The PDK used here is IHP SG13G2 with a modified .lib file: the timing, capacitance and power values were changed, while the .lef, .gds and wire RC files are unchanged. All results below are for the modified .lib, and differ from what the original PDK gives.

File: src/rtl/knn_sched_if.sv
// knn_sched_if -- signal bundle between the kNN scheduler and its environment.
//   RAM1 read port : RAM1_A, RAM1_OE (to RAM), RAM1_Q (from RAM)
//   RAM2 write port: RAM2_A, RAM2_D, RAM2_WE (to RAM)
//   MAN banks      : RAM1_Q_latch, wen, MAN_A_W, q_ld (to banks), res_idx (from min tree)
//   Control        : start (in), busy, done (out)
// master = scheduler side, slave = memories / banks / controller side.
interface knn_sched_if;
    logic        start;
    logic [23:0] RAM1_Q;
    logic [19:0] RAM1_A;
    logic        RAM1_OE;
    logic [19:0] RAM2_A;
    logic [23:0] RAM2_D;
    logic        RAM2_WE;
    logic [23:0] RAM1_Q_latch;
    logic [7:0]  wen;
    logic [2:0]  MAN_A_W;
    logic        q_ld;
    logic [5:0]  res_idx;
    logic        busy;
    logic        done;

    modport master (
        input  start, RAM1_Q, res_idx,
        output RAM1_A, RAM1_OE, RAM2_A, RAM2_D, RAM2_WE,
               RAM1_Q_latch, wen, MAN_A_W, q_ld, busy, done
    );

    modport slave (
        output start, RAM1_Q, res_idx,
        input  RAM1_A, RAM1_OE, RAM2_A, RAM2_D, RAM2_WE,
               RAM1_Q_latch, wen, MAN_A_W, q_ld, busy, done
    );
endinterface

File: src/rtl/knn_sched.sv
// knn_sched -- sequences a kNN run: loads 64 reference points from RAM1 into
// eight MAN banks, then streams NUM_QUERY query points (RAM1 address 64+q)
// through the distance/min pipeline and writes each nearest index to RAM2[q].
// Ports:
//   clk  - sole clock, rising edge
//   rst  - synchronous active-high reset
//   bus  - knn_sched_if.master (RAM1 read, RAM2 write, MAN bank, start/busy/done)
module knn_sched #(
    parameter int unsigned NUM_QUERY = 1024,
    parameter int unsigned PIPE_LAT  = 3
) (
    input  logic            clk,
    input  logic            rst,
    knn_sched_if.master     bus
);
    typedef enum logic [2:0] {
        IDLE, LOAD_REF, LOAD_Q, WAIT_PIPE, WRITE, DONE
    } state_t;

    localparam logic [19:0] Q_LAST    = 20'(NUM_QUERY - 1);
    localparam logic [3:0]  WAIT_LAST = 4'(PIPE_LAT - 1);
    localparam logic [6:0]  REF_LAST  = 7'd65;

    state_t      state, state_nx;
    logic [6:0]  ref_cnt;   // cycle index inside LOAD_REF, 0..65, stops at 65
    logic [5:0]  ref_t;     // reference slot whose data is in the latch this cycle
    logic        q_phase;   // LOAD_Q: 0 = address issue, 1 = data latch
    logic [3:0]  wait_cnt;
    logic [19:0] q;
    logic        oe_d;      // a read was issued last cycle, so RAM1_Q is valid now
    logic [23:0] q_latch;
    logic [19:0] ram2_a_hold;
    logic [23:0] ram2_d_hold;

    always_ff @(posedge clk) begin
        if (rst) begin
            state       <= IDLE;
            ref_cnt     <= '0;
            q_phase     <= 1'b0;
            wait_cnt    <= '0;
            q           <= '0;
            oe_d        <= 1'b0;
            q_latch     <= '0;
            ram2_a_hold <= '0;
            ram2_d_hold <= '0;
        end else begin
            state <= state_nx;
            oe_d  <= bus.RAM1_OE;
            if (oe_d)
                q_latch <= bus.RAM1_Q;
            case (state)
                IDLE, DONE: begin
                    if (bus.start) begin
                        ref_cnt <= '0;
                        q       <= '0;
                    end
                end
                LOAD_REF: begin
                    if (ref_cnt != REF_LAST)
                        ref_cnt <= ref_cnt + 7'd1;
                end
                LOAD_Q:    q_phase  <= ~q_phase;
                WAIT_PIPE: wait_cnt <= (wait_cnt == WAIT_LAST) ? '0 : wait_cnt + 4'd1;
                WRITE: begin
                    ram2_a_hold <= q;
                    ram2_d_hold <= {18'b0, bus.res_idx};
                    if (q != Q_LAST)
                        q <= q + 20'd1;
                end
                default: ;
            endcase
        end
    end

    // Reads are issued at ref_cnt = t and the bank write happens two cycles
    // later, so the slot being written is ref_cnt - 2 (mod 64 covers t=62,63).
    assign ref_t = ref_cnt[5:0] - 6'd2;

    always_comb begin
        state_nx    = state;
        bus.RAM1_A  = '0;
        bus.RAM1_OE = 1'b0;
        bus.RAM2_WE = 1'b0;
        bus.wen     = '0;
        bus.MAN_A_W = '0;
        bus.q_ld    = 1'b0;
        case (state)
            IDLE, DONE: begin
                if (bus.start)
                    state_nx = LOAD_REF;
            end
            LOAD_REF: begin
                if (!ref_cnt[6]) begin
                    bus.RAM1_OE = 1'b1;
                    bus.RAM1_A  = {14'b0, ref_cnt[5:0]};
                end
                if (ref_cnt >= 7'd2) begin
                    bus.wen     = 8'b0000_0001 << ref_t[5:3];
                    bus.MAN_A_W = ref_t[2:0];
                end
                if (ref_cnt == REF_LAST)
                    state_nx = LOAD_Q;
            end
            LOAD_Q: begin
                if (!q_phase) begin
                    bus.RAM1_OE = 1'b1;
                    bus.RAM1_A  = q + 20'd64;
                end else begin
                    state_nx = WAIT_PIPE;
                end
            end
            WAIT_PIPE: begin
                bus.q_ld = (wait_cnt == '0);
                if (wait_cnt == WAIT_LAST)
                    state_nx = WRITE;
            end
            WRITE: begin
                bus.RAM2_WE = 1'b1;
                state_nx    = (q == Q_LAST) ? DONE : LOAD_Q;
            end
            default: state_nx = IDLE;
        endcase
    end

    assign bus.RAM1_Q_latch = q_latch;
    // The nearest index is only valid during WRITE, so the write bus shows it
    // live in that cycle and replays the held copy afterwards.
    assign bus.RAM2_A = (state == WRITE) ? q : ram2_a_hold;
    assign bus.RAM2_D = (state == WRITE) ? {18'b0, bus.res_idx} : ram2_d_hold;
    assign bus.busy   = (state != IDLE) && (state != DONE);
    assign bus.done   = (state == DONE);
endmodule

File: src/flat_wrapper.sv
// flat-port wrapper written by rule: the top's interface ports become plain ports
module knn_sched_flat 
#(
    parameter int unsigned NUM_QUERY = 1024,
    parameter int unsigned PIPE_LAT  = 3
)
  (clk, rst, bus_start, bus_RAM1_Q, bus_res_idx, bus_RAM1_A, bus_RAM1_OE, bus_RAM2_A, bus_RAM2_D, bus_RAM2_WE, bus_RAM1_Q_latch, bus_wen, bus_MAN_A_W, bus_q_ld, bus_busy, bus_done);
  knn_sched_if bus_i ();
  input  logic clk;
  input  logic rst;
  input wire logic [$bits(bus_i.start)-1:0] bus_start;
  input wire logic [$bits(bus_i.RAM1_Q)-1:0] bus_RAM1_Q;
  input wire logic [$bits(bus_i.res_idx)-1:0] bus_res_idx;
  output wire logic [$bits(bus_i.RAM1_A)-1:0] bus_RAM1_A;
  output wire logic [$bits(bus_i.RAM1_OE)-1:0] bus_RAM1_OE;
  output wire logic [$bits(bus_i.RAM2_A)-1:0] bus_RAM2_A;
  output wire logic [$bits(bus_i.RAM2_D)-1:0] bus_RAM2_D;
  output wire logic [$bits(bus_i.RAM2_WE)-1:0] bus_RAM2_WE;
  output wire logic [$bits(bus_i.RAM1_Q_latch)-1:0] bus_RAM1_Q_latch;
  output wire logic [$bits(bus_i.wen)-1:0] bus_wen;
  output wire logic [$bits(bus_i.MAN_A_W)-1:0] bus_MAN_A_W;
  output wire logic [$bits(bus_i.q_ld)-1:0] bus_q_ld;
  output wire logic [$bits(bus_i.busy)-1:0] bus_busy;
  output wire logic [$bits(bus_i.done)-1:0] bus_done;
  assign bus_i.start = bus_start;
  assign bus_i.RAM1_Q = bus_RAM1_Q;
  assign bus_i.res_idx = bus_res_idx;
  assign bus_RAM1_A = bus_i.RAM1_A;
  assign bus_RAM1_OE = bus_i.RAM1_OE;
  assign bus_RAM2_A = bus_i.RAM2_A;
  assign bus_RAM2_D = bus_i.RAM2_D;
  assign bus_RAM2_WE = bus_i.RAM2_WE;
  assign bus_RAM1_Q_latch = bus_i.RAM1_Q_latch;
  assign bus_wen = bus_i.wen;
  assign bus_MAN_A_W = bus_i.MAN_A_W;
  assign bus_q_ld = bus_i.q_ld;
  assign bus_busy = bus_i.busy;
  assign bus_done = bus_i.done;
  knn_sched #(.NUM_QUERY(NUM_QUERY), .PIPE_LAT(PIPE_LAT)) u_core (.clk(clk), .rst(rst), .bus(bus_i));
endmodule
File: config.mk
export PLATFORM = ihp-sg13g2
export DESIGN_NAME = knn_sched_flat
export DESIGN_NICKNAME = d
export VERILOG_FILES = /design/src/rtl/knn_sched_if.sv /design/src/rtl/knn_sched.sv /design/src/flat_wrapper.sv
export SDC_FILE = /design/constraint.sdc
export NUM_CORES = 1
export LEC_CHECK = 0
export BUFFER_PORTS_ARGS = -buffer_cell sg13g2_buf_2
export CAP_MARGIN = 30
export CORE_MARGIN = 20
export CORE_UTILIZATION = 45
export DETAILED_ROUTE_END_ITERATION = 6
export LIB_FILES = /design/modified/sg13g2_stdcell_typ_1p20V_25C.lib
export PLACE_DENSITY = 0.73
export SLEW_MARGIN = 10
export SYNTH_ARGS = -nofsm -noshare
export SYNTH_HDL_FRONTEND = slang
export SYNTH_SLANG_ARGS = --single-unit
File: constraint.sdc
create_clock -name clk -period 1.7 [get_ports clk]
set_clock_uncertainty 0.15 [all_clocks]
set_input_delay 0.425 -clock clk [delete_from_list [all_inputs] [get_ports clk]]
set_output_delay 0.425 -clock clk [all_outputs]
set_load 0.005 [all_outputs]
File: ihp-sg13g2_excerpts/config.mk
# From ihp-sg13g2/config.mk (excerpt)
# The design's config.mk overrides what is set with ?=.
export DONT_USE_CELLS += \
sg13g2_lgcp_1 \
sg13g2_sighold \
sg13g2_slgcp_1 \
sg13g2_dfrbp_2
export IO_PLACER_V ?= Metal2
export IO_PLACER_H ?= Metal3
export CORE_MARGIN ?= 17.5
export PLACE_DENSITY ?= 0.65
export MIN_ROUTING_LAYER    ?= Metal2
export MAX_ROUTING_LAYER    ?= Metal5
File: ihp-sg13g2_excerpts/tech.lef
# From ihp-sg13g2/lef/sg13g2_tech.lef (excerpt)
LAYER Metal1
  TYPE ROUTING ;
  DIRECTION HORIZONTAL ;
  PITCH 0.42 ;
  WIDTH 0.16 ;
END Metal1
LAYER Metal2
  TYPE ROUTING ;
  DIRECTION VERTICAL ;
  PITCH 0.48 ;
  WIDTH 0.20 ;
END Metal2
LAYER Metal3
  TYPE ROUTING ;
  DIRECTION HORIZONTAL ;
  PITCH 0.42 ;
  WIDTH 0.20 ;
END Metal3
LAYER Metal4
  TYPE ROUTING ;
  DIRECTION VERTICAL ;
  PITCH 0.48 ;
  WIDTH 0.20 ;
END Metal4
LAYER Metal5
  TYPE ROUTING ;
  DIRECTION HORIZONTAL ;
  PITCH 0.42 ;
  WIDTH 0.20 ;
END Metal5
# From ihp-sg13g2/lef/sg13g2_stdcell.lef (excerpt)
SITE CoreSite
  CLASS CORE ;
  SIZE 0.48 BY 3.78 ;
END CoreSite
File: ihp-sg13g2_excerpts/setRC.tcl
# From ihp-sg13g2/setRC.tcl (excerpt)
# Resistance in kohm and capacitance in pF, per um of wire. Final timing uses extracted values instead.
set_layer_rc -layer Metal2 -resistance 2.53519E-03 -capacitance 1.69121E-04
set_layer_rc -layer Metal3 -resistance 1.54329E-03 -capacitance 1.82832E-04
set_layer_rc -layer Metal4 -resistance 6.31424E-04 -capacitance 1.66454E-04
set_layer_rc -layer Metal5 -resistance 6.84051E-04 -capacitance 8.57431E-05
set_wire_rc -signal -resistance 2.07259E-03 -capacitance 1.73072E-04
set_wire_rc -clock -resistance 2.48603E-03 -capacitance 1.44812E-04
File: ihp-sg13g2_excerpts/modified/cells.lib
/* modified .lib (not the original values) */
/* An excerpt, not the whole library; the values are the modified ones that the flow read. It holds,
   for a selection of cell families, the type with the most total area after synthesis of the first
   run. Some cells of the worst setup path after synthesis of the first run are included. Delay
   tables are given for some arcs of that path, cut to the rows and columns near its slews and
   loads. Further tables are examples, with their first few index points only. Other cells,
   attributes and tables are omitted. */
/* /design/modified/sg13g2_stdcell_typ_1p20V_25C.lib (modified) */
library (sg13g2_stdcell_typ_1p20V_25C) {
  delay_model : table_lookup;
  capacitive_load_unit (1,pf);
  leakage_power_unit : "1pW";
  time_unit : "1ns";
  voltage_unit : "1V";
  nom_voltage : 1.2;
  power_lut_template (POWER_7x7ds1) {
    variable_1 : input_transition_time;
    variable_2 : total_output_net_capacitance;
  }
  lu_table_template (TIMING_DELAY_7x7ds1) {
    variable_1 : input_net_transition;
    variable_2 : total_output_net_capacitance;
  }
  power_lut_template (passive_POWER_7x1ds1) {
    variable_1 : input_transition_time;
  }
  cell (sg13g2_a21oi_1) {
    area : 9.072;
    cell_leakage_power : 148.82;
    pin (Y) {
      direction : "output";
      function : "!((A1*A2)+B1)";
      timing () {
        related_pin : "A1";
        timing_sense : negative_unate;
        timing_type : combinational;
        cell_rise (TIMING_DELAY_7x7ds1) {
          index_1 ("0.0186, 0.0966, 0.174");
          index_2 ("0.001, 0.0234, 0.039");
          values ( \
            "0.0544158, 0.207295, 0.311734", \
            "0.0842714, 0.244948, 0.349878", \
            "0.100614, 0.276604, 0.38287" \
          );
        }
      }
    }
    pin (A1) {
      direction : "input";
      capacitance : 0.00310434;
      rise_capacitance : 0.0030755;
      fall_capacitance : 0.00313318;
    }
    pin (A2) {
      direction : "input";
      capacitance : 0.00314097;
      rise_capacitance : 0.00318869;
      fall_capacitance : 0.00309325;
    }
    pin (B1) {
      direction : "input";
      capacitance : 0.00296464;
      rise_capacitance : 0.00303726;
      fall_capacitance : 0.00289202;
    }
  }
  cell (sg13g2_and2_1) {
    area : 9.072;
    cell_leakage_power : 134.858;
    pin (X) {
      direction : "output";
      function : "(A*B)";
      timing () {
        related_pin : "A";
        timing_sense : positive_unate;
        timing_type : combinational;
        cell_rise (TIMING_DELAY_7x7ds1) {
          index_1 ("0.0186, 0.0966, 0.174");
          index_2 ("0.001, 0.0234, 0.039");
          values ( \
            "0.0934795, 0.190466, 0.252087", \
            "0.138867, 0.237225, 0.29874", \
            "0.168652, 0.268175, 0.330008" \
          );
        }
      }
      internal_power () {
        related_pin : "B";
        rise_power (POWER_7x7ds1) {
          index_1 ("0.0186, 0.0966, 0.174");
          index_2 ("0.001, 0.0234");
          values ( \
            "0.00564186, 0.00593244", \
            "0.00546386, 0.00572398", \
            "0.00543144, 0.00564827" \
          );
        }
      }
    }
    pin (A) {
      direction : "input";
      capacitance : 0.00269511;
      rise_capacitance : 0.00269703;
      fall_capacitance : 0.00269318;
    }
    pin (B) {
      direction : "input";
      capacitance : 0.00268829;
      rise_capacitance : 0.00274487;
      fall_capacitance : 0.0026317;
    }
  }
  cell (sg13g2_buf_2) {
    area : 9.072;
    pin (X) {
      direction : "output";
      function : "A";
      timing () {
        related_pin : "A";
        timing_sense : positive_unate;
        timing_type : combinational;
        cell_fall (TIMING_DELAY_7x7ds1) {
          index_1 ("0.0966, 0.174");
          index_2 ("0.001, 0.0468");
          values ( \
            "0.153779, 0.253035", \
            "0.191468, 0.293733" \
          );
        }
      }
    }
    pin (A) {
      direction : "input";
      capacitance : 0.00199064;
      rise_capacitance : 0.00202388;
      fall_capacitance : 0.0019574;
    }
  }
  cell (sg13g2_buf_8) {
    area : 23.5872;
    cell_leakage_power : 983.62;
    pin (X) {
      direction : "output";
      function : "A";
    }
    pin (A) {
      direction : "input";
      capacitance : 0.00650999;
      rise_capacitance : 0.00661873;
      fall_capacitance : 0.00640127;
    }
  }
  cell (sg13g2_dfrbpq_1) {
    area : 48.9888;
    cell_leakage_power : 684.091;
    pin (Q) {
      direction : "output";
      function : "IQ";
      timing () {
        related_pin : "CLK";
        timing_sense : non_unate;
        timing_type : rising_edge;
        cell_rise (TIMING_DELAY_7x7ds1) {
          index_1 ("0.0186, 0.0966");
          index_2 ("0.001, 0.0234");
          values ( \
            "0.186011, 0.263652", \
            "0.230721, 0.309045" \
          );
        }
      }
    }
    pin (CLK) {
      direction : "input";
      capacitance : 0.00321283;
      rise_capacitance : 0.00344445;
      fall_capacitance : 0.00294261;
      internal_power () {
        rise_power (passive_POWER_7x1ds1) {
          index_1 ("0.0186, 0.0966");
          values ( \
            "0.0145818, 0.0140719" \
          );
        }
      }
    }
    pin (D) {
      direction : "input";
      capacitance : 0.00164676;
      rise_capacitance : 0.00163505;
      fall_capacitance : 0.00165848;
    }
    pin (RESET_B) {
      direction : "input";
      capacitance : 0.00590053;
      rise_capacitance : 0.00591204;
      fall_capacitance : 0.00589092;
    }
    ff (IQ,IQN) {
      clear : "RESET_B'";
      clocked_on : "CLK";
      next_state : "D";
    }
  }
  cell (sg13g2_inv_1) {
    area : 5.4432;
    cell_leakage_power : 107.105;
    pin (Y) {
      direction : "output";
      function : "!(A)";
      timing () {
        related_pin : "A";
        timing_sense : negative_unate;
        timing_type : combinational;
        cell_rise (TIMING_DELAY_7x7ds1) {
          index_1 ("0.0186, 0.0966, 0.174");
          index_2 ("0.001, 0.0234, 0.039");
          values ( \
            "0.0250889, 0.103574, 0.156327", \
            "0.0485967, 0.155402, 0.210257", \
            "0.0603403, 0.196457, 0.257709" \
          );
        }
      }
    }
    pin (A) {
      direction : "input";
      capacitance : 0.00332624;
      rise_capacitance : 0.00338627;
      fall_capacitance : 0.00326622;
    }
  }
  cell (sg13g2_mux2_1) {
    area : 18.144;
    cell_leakage_power : 470.507;
    pin (X) {
      direction : "output";
      function : "(!S*A0)+(S*A1)";
      timing () {
        related_pin : "A0";
        timing_sense : positive_unate;
        timing_type : combinational;
        cell_rise (TIMING_DELAY_7x7ds1) {
          index_1 ("0.0186, 0.0966, 0.174");
          index_2 ("0.001, 0.0234");
          values ( \
            "0.0855388, 0.162", \
            "0.12399, 0.200812", \
            "0.150155, 0.227944" \
          );
        }
      }
      internal_power () {
        related_pin : "S";
        rise_power (POWER_7x7ds1) {
          index_1 ("0.0186, 0.0966, 0.174");
          index_2 ("0.001, 0.0234");
          values ( \
            "0.00953061, 0.00993024", \
            "0.0094347, 0.00981407", \
            "0.00940194, 0.00970697" \
          );
        }
      }
    }
    pin (A0) {
      direction : "input";
      capacitance : 0.00264152;
      rise_capacitance : 0.00268186;
      fall_capacitance : 0.00260118;
    }
    pin (A1) {
      direction : "input";
      capacitance : 0.00274038;
      rise_capacitance : 0.00278056;
      fall_capacitance : 0.0027002;
    }
    pin (S) {
      direction : "input";
      capacitance : 0.00479779;
      rise_capacitance : 0.00484176;
      fall_capacitance : 0.00475383;
    }
  }
  cell (sg13g2_nand2_1) {
    area : 7.2576;
    cell_leakage_power : 153.554;
    pin (Y) {
      direction : "output";
      function : "!(A*B)";
    }
    pin (A) {
      direction : "input";
      capacitance : 0.00253962;
      rise_capacitance : 0.00257632;
      fall_capacitance : 0.00250291;
    }
    pin (B) {
      direction : "input";
      capacitance : 0.00262075;
      rise_capacitance : 0.00272451;
      fall_capacitance : 0.00251698;
    }
  }
  cell (sg13g2_nand2b_1) {
    area : 9.072;
    pin (Y) {
      direction : "output";
      function : "!(!A_N*B)";
      timing () {
        related_pin : "B";
        timing_sense : negative_unate;
        timing_type : combinational;
        cell_fall (TIMING_DELAY_7x7ds1) {
          index_1 ("0.0186, 0.0966, 0.174, 0.3294");
          index_2 ("0.001, 0.0234, 0.039");
          values ( \
            "0.0575402, 0.201409, 0.298622", \
            "0.092977, 0.255308, 0.353927", \
            "0.114647, 0.302223, 0.405756", \
            "0.142891, 0.37965, 0.495871" \
          );
        }
      }
    }
    pin (A_N) {
      direction : "input";
      capacitance : 0.00197312;
      rise_capacitance : 0.00199945;
      fall_capacitance : 0.00194679;
    }
    pin (B) {
      direction : "input";
      capacitance : 0.00266233;
      rise_capacitance : 0.00276646;
      fall_capacitance : 0.0025582;
    }
  }
  cell (sg13g2_nor2_1) {
    area : 7.2576;
    cell_leakage_power : 97.8497;
    pin (Y) {
      direction : "output";
      function : "!(A+B)";
      timing () {
        related_pin : "A";
        timing_sense : negative_unate;
        timing_type : combinational;
        cell_rise (TIMING_DELAY_7x7ds1) {
          index_1 ("0.0186, 0.0966");
          index_2 ("0.001, 0.0234");
          values ( \
            "0.0469816, 0.193667", \
            "0.0734839, 0.228525" \
          );
        }
      }
    }
    pin (A) {
      direction : "input";
      capacitance : 0.00234132;
      rise_capacitance : 0.00231938;
      fall_capacitance : 0.00236327;
    }
    pin (B) {
      direction : "input";
      capacitance : 0.00224768;
      rise_capacitance : 0.00230443;
      fall_capacitance : 0.00219091;
    }
  }
  cell (sg13g2_o21ai_1) {
    area : 9.072;
    cell_leakage_power : 189.96;
    pin (Y) {
      direction : "output";
      function : "!((A1+A2)*B1)";
      timing () {
        related_pin : "A1";
        timing_sense : negative_unate;
        timing_type : combinational;
        cell_rise (TIMING_DELAY_7x7ds1) {
          index_1 ("0.0186, 0.0966");
          index_2 ("0.001, 0.0234");
          values ( \
            "0.0728572, 0.243753", \
            "0.10393, 0.279075" \
          );
        }
      }
    }
    pin (A1) {
      direction : "input";
      capacitance : 0.0028321;
      rise_capacitance : 0.00290991;
      fall_capacitance : 0.00275429;
    }
    pin (A2) {
      direction : "input";
      capacitance : 0.0028061;
      rise_capacitance : 0.00296313;
      fall_capacitance : 0.00264907;
    }
    pin (B1) {
      direction : "input";
      capacitance : 0.00269609;
      rise_capacitance : 0.00277168;
      fall_capacitance : 0.0026205;
    }
  }
  cell (sg13g2_or2_1) {
    area : 9.072;
    cell_leakage_power : 211.407;
    pin (X) {
      direction : "output";
      function : "(A+B)";
    }
    pin (A) {
      direction : "input";
      capacitance : 0.00291312;
      rise_capacitance : 0.00290197;
      fall_capacitance : 0.00292426;
    }
    pin (B) {
      direction : "input";
      capacitance : 0.0027106;
      rise_capacitance : 0.00277177;
      fall_capacitance : 0.00264942;
    }
  }
  cell (sg13g2_or3_1) {
    area : 12.7008;
    pin (X) {
      direction : "output";
      function : "(A+B+C)";
      timing () {
        related_pin : "C";
        timing_sense : positive_unate;
        timing_type : combinational;
        cell_fall (TIMING_DELAY_7x7ds1) {
          index_1 ("0.0186, 0.0966, 0.174, 0.3294");
          index_2 ("0.001, 0.0234");
          values ( \
            "0.127283, 0.211717", \
            "0.159675, 0.244844", \
            "0.185732, 0.272379", \
            "0.225306, 0.314433" \
          );
        }
      }
    }
    pin (A) {
      direction : "input";
      capacitance : 0.00306119;
      rise_capacitance : 0.00307368;
      fall_capacitance : 0.00304872;
    }
    pin (B) {
      direction : "input";
      capacitance : 0.0029826;
      rise_capacitance : 0.00302597;
      fall_capacitance : 0.00293924;
    }
    pin (C) {
      direction : "input";
      capacitance : 0.00283563;
      rise_capacitance : 0.00294928;
      fall_capacitance : 0.002722;
    }
  }
  cell (sg13g2_tiehi) {
    area : 7.2576;
    cell_leakage_power : 65.6147;
    pin (L_HI) {
      direction : "output";
      function : "1";
    }
  }
  cell (sg13g2_xor2_1) {
    area : 14.5152;
    cell_leakage_power : 377.027;
    pin (X) {
      direction : "output";
      function : "(A^B)";
      timing () {
        related_pin : "A";
        timing_sense : non_unate;
        timing_type : combinational;
        cell_rise (TIMING_DELAY_7x7ds1) {
          index_1 ("0.0186, 0.0966");
          index_2 ("0.001, 0.0234");
          values ( \
            "0.0675351, 0.219267", \
            "0.100441, 0.257332" \
          );
        }
      }
    }
    pin (A) {
      direction : "input";
      capacitance : 0.00494093;
      rise_capacitance : 0.00499974;
      fall_capacitance : 0.00488212;
    }
    pin (B) {
      direction : "input";
      capacitance : 0.00441662;
      rise_capacitance : 0.00448642;
      fall_capacitance : 0.00434683;
    }
  }
}
# results with the modified .lib
# [Use of the excerpt's cells after synthesis of the first run]
[synth_cell_usage] cell="dfrbpq_1" n=104 area_um2=5094.8
[synth_cell_usage] cell="and2_1" n=71 area_um2=644.1
[synth_cell_usage] cell="mux2_1" n=24 area_um2=435.5
[synth_cell_usage] cell="a21oi_1" n=44 area_um2=399.2
[synth_cell_usage] cell="nor2_1" n=52 area_um2=377.4
[synth_cell_usage] cell="nand2_1" n=41 area_um2=297.6
[synth_cell_usage] cell="xor2_1" n=19 area_um2=275.8
[synth_cell_usage] cell="buf_8" n=11 area_um2=259.5
[synth_cell_usage] cell="nand2b_1" n=28 area_um2=254.0
[synth_cell_usage] cell="buf_2" n=20 area_um2=181.4
[synth_cell_usage] cell="o21ai_1" n=12 area_um2=108.9
[synth_cell_usage] cell="inv_1" n=15 area_um2=81.6
[synth_cell_usage] cell="or2_1" n=5 area_um2=45.4
[synth_cell_usage] cell="or3_1" n=1 area_um2=12.7
[synth_cell_usage] cell="tiehi" n=1 area_um2=7.3
[synth_cell_usage] cell="other types (19)" n=140 area_um2=1518.4
[synth_cell_usage] cell="total" n=588 area_um2=9993.4

# [Slew, load and delay along the worst setup path after synthesis of the first run]
# Ideal clock, no wire load.
[synth_launch] kind="reg-to-output" launch_clock_arrival_ns=0.0000
[synth_arcs] cell="dfrbpq_1" pins="CLK->Q" edges="rise->rise" input_slew_ns=0.0000 load_pF=0.0071 cell_delay_ns=0.1964
[synth_arcs] cell="buf_2" pins="A->X" edges="rise->rise" input_slew_ns=0.0483 load_pF=0.0256 cell_delay_ns=0.1711
[synth_arcs] cell="nand2b_1" pins="B->Y" edges="rise->fall" input_slew_ns=0.1006 load_pF=0.0017 cell_delay_ns=0.0992
[synth_arcs] cell="buf_1" pins="A->X" edges="fall->fall" input_slew_ns=0.0516 load_pF=0.0180 cell_delay_ns=0.1723
[synth_arcs] cell="or3_1" pins="C->X" edges="fall->fall" input_slew_ns=0.1020 load_pF=0.0017 cell_delay_ns=0.1642
[synth_arcs] cell="buf_1" pins="A->X" edges="fall->fall" input_slew_ns=0.0352 load_pF=0.0172 cell_delay_ns=0.1576
[synth_arcs] cell="buf_2" pins="A->X" edges="fall->fall" input_slew_ns=0.0977 load_pF=0.0235 cell_delay_ns=0.2030
[synth_arcs] cell="nor2_1" pins="A->Y" edges="fall->rise" input_slew_ns=0.0790 load_pF=0.0050 cell_delay_ns=0.0949
[synth_capture] t_arrival_ns=1.2586 t_required_ns=1.1250 setup_slack_ns=-0.1336

# results with the modified .lib
==> impl_results.md, run 1 <==
* Status: complete, but fails checks
* Failing checks: fanout limit, setup timing
* Power Density at 471 nW/um^2
* DR iter-0 viols at 288
* Clock Sinks at 104
* CP endpoint kind: output pin
* Worst rel slew slack at 88.5%
* Clock power share at 30.5%
* # hold bufs at CTS at 0
* Initial antenna violation count at 0
* Leak at 640 nW
* Setup_tns at -48.41 ns
* CTS tree: done
* Arr. time, crit path at 1.86 ns
* Synth unique cells at 34
* Reg2reg path depth at 12
* Metal2 Track Usage GR at 22.9%
* Max-fanout violation count at 1
* Seq cells post-synth at 104
* Grt Metal4 use at 0%
* HPWL Detailed at 17,100 um
* Share of layout cells above drive strength 1 at 30.1%
* First-pass GRT wire length at 35,500 um
* WHS at 0.0736 ns
* Die Y at 189 um
* DIE WIDTH at 189 um
* Worst IR Drop VDD at 6.56 mV
* Overflow after GRT at 0
* Routed Antenna Nets at 0
* Grt Metal3 use at 12.5%
* Pint at 6.18 mW
* Worst Path Buf+Inv at 2
* Clock buffer depth at 2
* Row cnt at 38
* Vias in the first global route at 5,352
* Sw Ratio at 13.7%
* Buffers on Ports at 136
* Synth Warn # at 1
* Class of the worst hold path: primary input to flop
* Initial Utilization at 46.8%
* Syn Std Cell Area at 9990 sq um
* Delay-heaviest family, CP: simple AND/OR/NAND/NOR gates
* Endpoints failing setup at 118
* I/O Pins at 137
* Clk slew on worst S/H paths at 0.05 ns
* Flop pwr share at 62.2%
* Fillcell total at 967
* WL final at 24,100 um
* Psw at 980 uW
* Max-Cap Viols at 0
* DIE AREA at 35,700 sq um
* Tap cell count at 0
* Final WS setup at -0.734 ns
* Worst path cell trace: buf_1 -> and4_2 -> and3_2 -> nand2_2 -> xor2_1 -> nor2_1 -> buf_2
* Largest net degree at the start of global routing at 17
* GP Congestion at 0.555
* Via/cell ratio at 5.16
* Worst skew pair latency at 0.45 ns
* Post-synth top flop: dfrbpq_1
* Diode count at 0
* Final hold vios at 0
* Req. time, crit path at 1.12 ns
* Grt peak-use layer: Metal2
* Hold path depth at 3
* Wire per inst at 23.2 um
* Root buffer cell: buf_8
* RSZ-0062 raised after global routing: true
* Period utilization at 143%
* Minimum clock period at 2.43 ns
* Top post-synthesis cells by area: dfrbpq_1 51%, and2_1 6.4%, mux2_1 4.4%
* Cells after synthesis at 588
* Layout Nets at 1,066
* DR pass1 iterations at 4
* GRT Total Usage at 8.54%
* Worst path slowest cell: and4_2
* Worst path max stage delay at 0.33 ns
* FMAX at 411 MHz
* CTS buffer count at 17
* Comb pwr share at 7.3%
* Slew @ Worst Pin at 0.288 ns
* Sequential element share of the synthesized area at 51.0%
* Synthesized area per cell at 17.0 sq um
* Synthesis-to-layout area growth at 52.0%
* Commonest cells in the netlist: 104 x dfrbpq_1, 71 x and2_1, 52 x nor2_1, 44 x a21oi_1, 41 x nand2_1
* Top-count cell post-synth: dfrbpq_1
* Residual DRC at 0
* Tot Pwr at 7.16 mW
* Slew Viols, Final at 0
* Yosys top cell by area: dfrbpq_1
* Worst-path fanout max at 3
* Core ar. at 21,400 sq um
* H-tree level count at 4
* CP Class: flop to output pin
* Crit start category: flop
* Via count at 5,363
* CP Depth at 7
* Yosys top cell area share at 51.0%
-- repair_timing --
action	4_1_cts	5_1_grt
setup endpoints to repair	123	123
setup buffers	73	51
gates resized for setup	123	79
pin swaps	67	36
-- worst register-to-register path, delay by kind of cell, from the launching register on --
kind | cells | stage delay (ns)
AOI/OAI and AO/OA | 1 | 0.08
and+or+nand+nor | 2 | 0.28
DFF | 1 | 0.25
xor gates and xnor gates | 1 | 0.12
buffers and inverters | 8 | 1.00
-- metal layers --
metal | wire, um | part of all wire, % | vias to the layer above
Metal5 | 0 | 0 | -
Metal1 | - | - | 2802
Metal4 | 621 | 2.6 | 0
Metal3 | 9620 | 40 | 138
Metal2 | 13900 | 58 | 2423
-- worst paths after layout --
check | start | endpoint | slack, ns
setup reg to reg | u_core.state[0] | u_core.ref_cnt[4] | -0.30
setup / recovery | u_core.q[6] | bus_RAM1_A[13] | -0.73
hold reg to reg | u_core.bus.RAM1_Q_latch[0] | u_core.bus.RAM1_Q_latch[0] | 0.24
hold / removal | bus_RAM1_Q[0] | u_core.bus.RAM1_Q_latch[0] | 0.07
-- sequential cells by signal, indices dropped and copies added (netlist names) --
| name | count |
|---|---|
| u_core.q_phase | 1 |
| u_core.ram2_a_hold | 20 |
| u_core.bus.RAM1_Q_latch | 24 |
| u_core.wait_cnt | 4 |
| u_core.oe_d | 1 |
| u_core.ref_cnt | 7 |
| u_core.q | 20 |
| u_core.state | 3 |
| u_core.ram2_d_hold | 24 |
-- cells by family after synthesis --
group | Yosys count | share of synthesized area [%]
xor+xnor | 36 | 5.23
mux | 24 | 4.36
flops | 104 | 51.0
other cells | 1 | 0.0726
buf+inv | 79 | 8.21
compound gates | 71 | 6.90
simple gates | 273 | 24.3
-- metrics by stage --
step / setup slack, ns / cells / area, sq um / utilization [%]
floorplan: -0.0927 / 691 / 10800 / -
global route: -0.878 / 1039 / 15200 / 71.1
global placement: -0.130 / 930 / 12500 / 58.5
finish: -0.734 / 1039 / 15200 / 71.1
detailed placement: -0.229 / 930 / 12500 / 58.5
CTS: -0.615 / 1020 / 14600 / 68.4
-- power by group through the flow --
stage	clock, mW	combinational (mW)	sequential (mW)
2_1_floorplan	0	0.211	4.52
3_3_place_gp	0	0.342	4.52
3_5_place_dp	0	0.353	4.52
4_1_cts	2.22	0.455	4.46
5_1_grt	2.31	0.562	4.46
6_report	2.19	0.520	4.46
-- cells in the final DEF (no fill, tap or decap), types with 2 or more instances in the layout --
cell and instances:
and2_2 2, nor2b_2 4, and2_1 69, dfrbpq_2 7, nor2_2 24, nand3_1 22
and4_2 2, buf_2 166, mux2_1 24, nor2b_1 2, nor3_2 13, nand4_1 15
nor4_2 5, o21ai_1 12, nor3_1 2, or2_1 5, a21oi_2 7, buf_16 24
xnor2_1 17, nand2_2 12, xor2_1 19, dfrbpq_1 97, inv_8 2, nor2_1 29
nand2_1 30, a21o_1 3, inv_1 21, a21oi_1 37, nand2b_1 27, buf_1 173
a22oi_1 8, tiehi 104, buf_8 40, a221oi_1 3, nand3b_1 4
-- final cells by class --
class                      instances  area [sq um]  share of cell area (%)
clock inverter                     8          43.5                   0.287
multi-input combinational        404          4380                    28.8
sequential                       104          5110                    33.6
tie                              104           755                    4.97
inverter                          16           114                   0.752
timing repair buffer             386          4040                    26.6
clock buffer                      17           749                    4.93
Note: power is estimated with default switching activity, not from simulation.
==> inputs of run 2 (changes only) <==
- CORE_MARGIN: 20 -> 30
# results with the modified .lib
==> run 2 against run 1 <==
  * The run still ends with fanout limit, setup timing unresolved
  * Die area rose by 22%
  * Critical path depth fell by 1
  * Total power barely moved
  * Hold slack got worse by 0.0059 ns
  * Combinational power fell by 2%
  * Critical path type unchanged
  * Highest routed layer unchanged
==> impl_results.md, run 2 (synthesized netlist as in run 1, its figures left out) <==
* Routed Antenna Nets at 0
* Largest net degree at the start of global routing at 17
* DR iter-0 viols at 294
* Buffers on Ports at 136
* Period utilization at 136%
* First-pass GRT wire length at 37,800 um
* RSZ-0062 raised after global routing: true
* Psw at 980 uW
* Share of layout cells above drive strength 1 at 29.8%
* WL final at 25,600 um
* Overflow after GRT at 0
* Endpoints failing setup at 111
* Sw Ratio at 13.7%
* CTS buffer count at 17
* Multi-input gate area at 4330 sq um
* Commonest non-fill, non-tap cell in the layout: buf_1
* Final hold vios at 0
* Clock buffer depth at 2
* Status: complete, but fails checks
* Slew Viols, Final at 0
* Worst IR Drop VDD at 6.07 mV
* DR pass1 iterations at 5
* Comb pwr share at 7.1%
* Fillcell total at 985
* Leak at 687 nW
* Residual DRC at 0
* Core ar. at 21,900 sq um
* Tot Pwr at 7.16 mW
* Final WS setup at -0.609 ns
* Layout Nets at 1,039
* Clock power share at 30.6%
* Setup_tns at -46.24 ns
* GRT Total Usage at 7.51%
* Register Area at 5120 sq um
* Worst path max stage delay at 0.30 ns
* HPWL Detailed at 18,500 um
* Tap cell count at 0
* Initial antenna violation count at 0
* Slew @ Worst Pin at 0.300 ns
* Max-Cap Viols at 0
* Worst path cell trace: nand4_1 -> nor3_2 -> nand2_2 -> xor2_1 -> nor2_1 -> buf_2
* Class of the worst hold path: primary input to flop
* DIE WIDTH at 209 um
* Via/cell ratio at 5.26
* Worst-path fanout max at 4
* CP endpoint kind: output pin
* Crit start category: flop
* Row cnt at 39
* Wire per inst at 25.3 um
* Worst path slowest cell: nand4_1
* Design Area, Final at 15,200 sq um
* Flop pwr share at 62.3%
* Max-fanout violation count at 1
* Clock Sinks at 104
* Via count at 5,322
* Placed instance area at 12,500 sq um
* DIE AREA at 43,700 sq um
* Power Density at 472 nW/um^2
* FMAX at 433 MHz
* Pint at 6.18 mW
* H-tree level count at 4
* Worst rel slew slack at 88.0%
* CTS tree: done
* I/O Pins at 137
* Failing checks: fanout limit, setup timing
* Initial Utilization at 45.7%
* Die Y at 209 um
* Req. time, crit path at 1.12 ns
* GP Congestion at 0.563
* Worst skew pair latency at 0.46 ns
* Diode count at 0
* CP Class: flop to output pin
* Synthesis-to-layout area growth at 51.9%
* Minimum clock period at 2.31 ns
* Clk slew on worst S/H paths at 0.05 ns
* Arr. time, crit path at 1.73 ns
* Root buffer cell: buf_8
* Most frequent cells in the layout: 156 x buf_1, 149 x buf_2, 104 x tiehi
* Vias in the first global route at 5,468
* WHS at 0.0677 ns
-- run 2: changes by cell type in the layout (fill, tap and decap cells not counted), moves of 5 or more --
cell and change:
buf_2 -17, buf_16 +7, dfrbpq_1 -5, buf_1 -17
dfrbpq_2 +5
-- run 2: final cells by class --
| cell class | instances | area share [%] |
|---|---|---|
| Sequential cell | 104 | 33.7 |
| Clock buffer | 17 | 4.94 |
| Tie cell | 104 | 4.97 |
| Inverter | 16 | 0.717 |
| Multi-Input combinational cell | 404 | 28.5 |
| Clock inverter | 8 | 0.287 |
| Timing Repair Buffer | 359 | 26.8 |
-- run 2: worst paths after layout --
check	endpoint	startpoint	slack, ns	cells past startpoint
worst min register to register	u_core.bus.RAM1_Q_latch[2]	u_core.bus.RAM1_Q_latch[2]	0.24	2
worst min-delay path	u_core.bus.RAM1_Q_latch[0]	bus_RAM1_Q[0]	0.07	3
worst max-delay path	bus_RAM1_A[18]	u_core.q[10]	-0.61	6
worst max register to register	u_core.q[16]	u_core.q[10]	-0.43	10
-- run 2: what timing repair did --
item | in CTS | in global routing
setup endpoints to repair | 128 | 143
setup buffers | 93 | 33
hold buffers | 0 | 0
resized for setup | 131 | 68
pin swaps | 75 | 29
-- run 2: layer usage --
| layer | share of wire [%] | wire [um] | track usage (%) | vias to the layer above |
|---|---|---|---|---|
| Metal3 | 41 | 10400 | 11.1 | 184 |
| Metal2 | 55 | 14100 | 19.5 | 2381 |
| Metal4 | 4.3 | 1110 | 0.305 | 0 |
| Metal5 | 0 | 0 | 0 | - |
| Metal1 | - | - | - | 2757 |
-- run 2: power groups by stage --
stage	registers (mW)	clock network [mW]	logic, mW
3_3_place_gp	4.52	0	0.341
3_5_place_dp	4.53	0	0.348
2_1_floorplan	4.52	0	0.211
6_report	4.46	2.19	0.511
5_1_grt	4.46	2.31	0.558
4_1_cts	4.46	2.22	0.424
-- run 2: stage by stage --
| stage | cells | util [%] | setup slack [ns] |
|---|---|---|---|
| finish | 1012 | 69.4 | -0.609 |
| global route | 1012 | 69.4 | -0.759 |
| CTS | 1025 | 67.3 | -0.606 |
| detailed placement | 926 | 57.0 | -0.221 |
| global placement | 926 | 57.0 | -0.185 |
| floorplan | 691 | - | -0.0927 |
-- run 2: critical path: cells and delay by family (launching register included) --
kind,cells,cell delay [ns]
and+or+nand+nor,4,0.74
buffers and inverters,1,0.15
DFF,1,0.24
xor gates and xnor gates,1,0.14
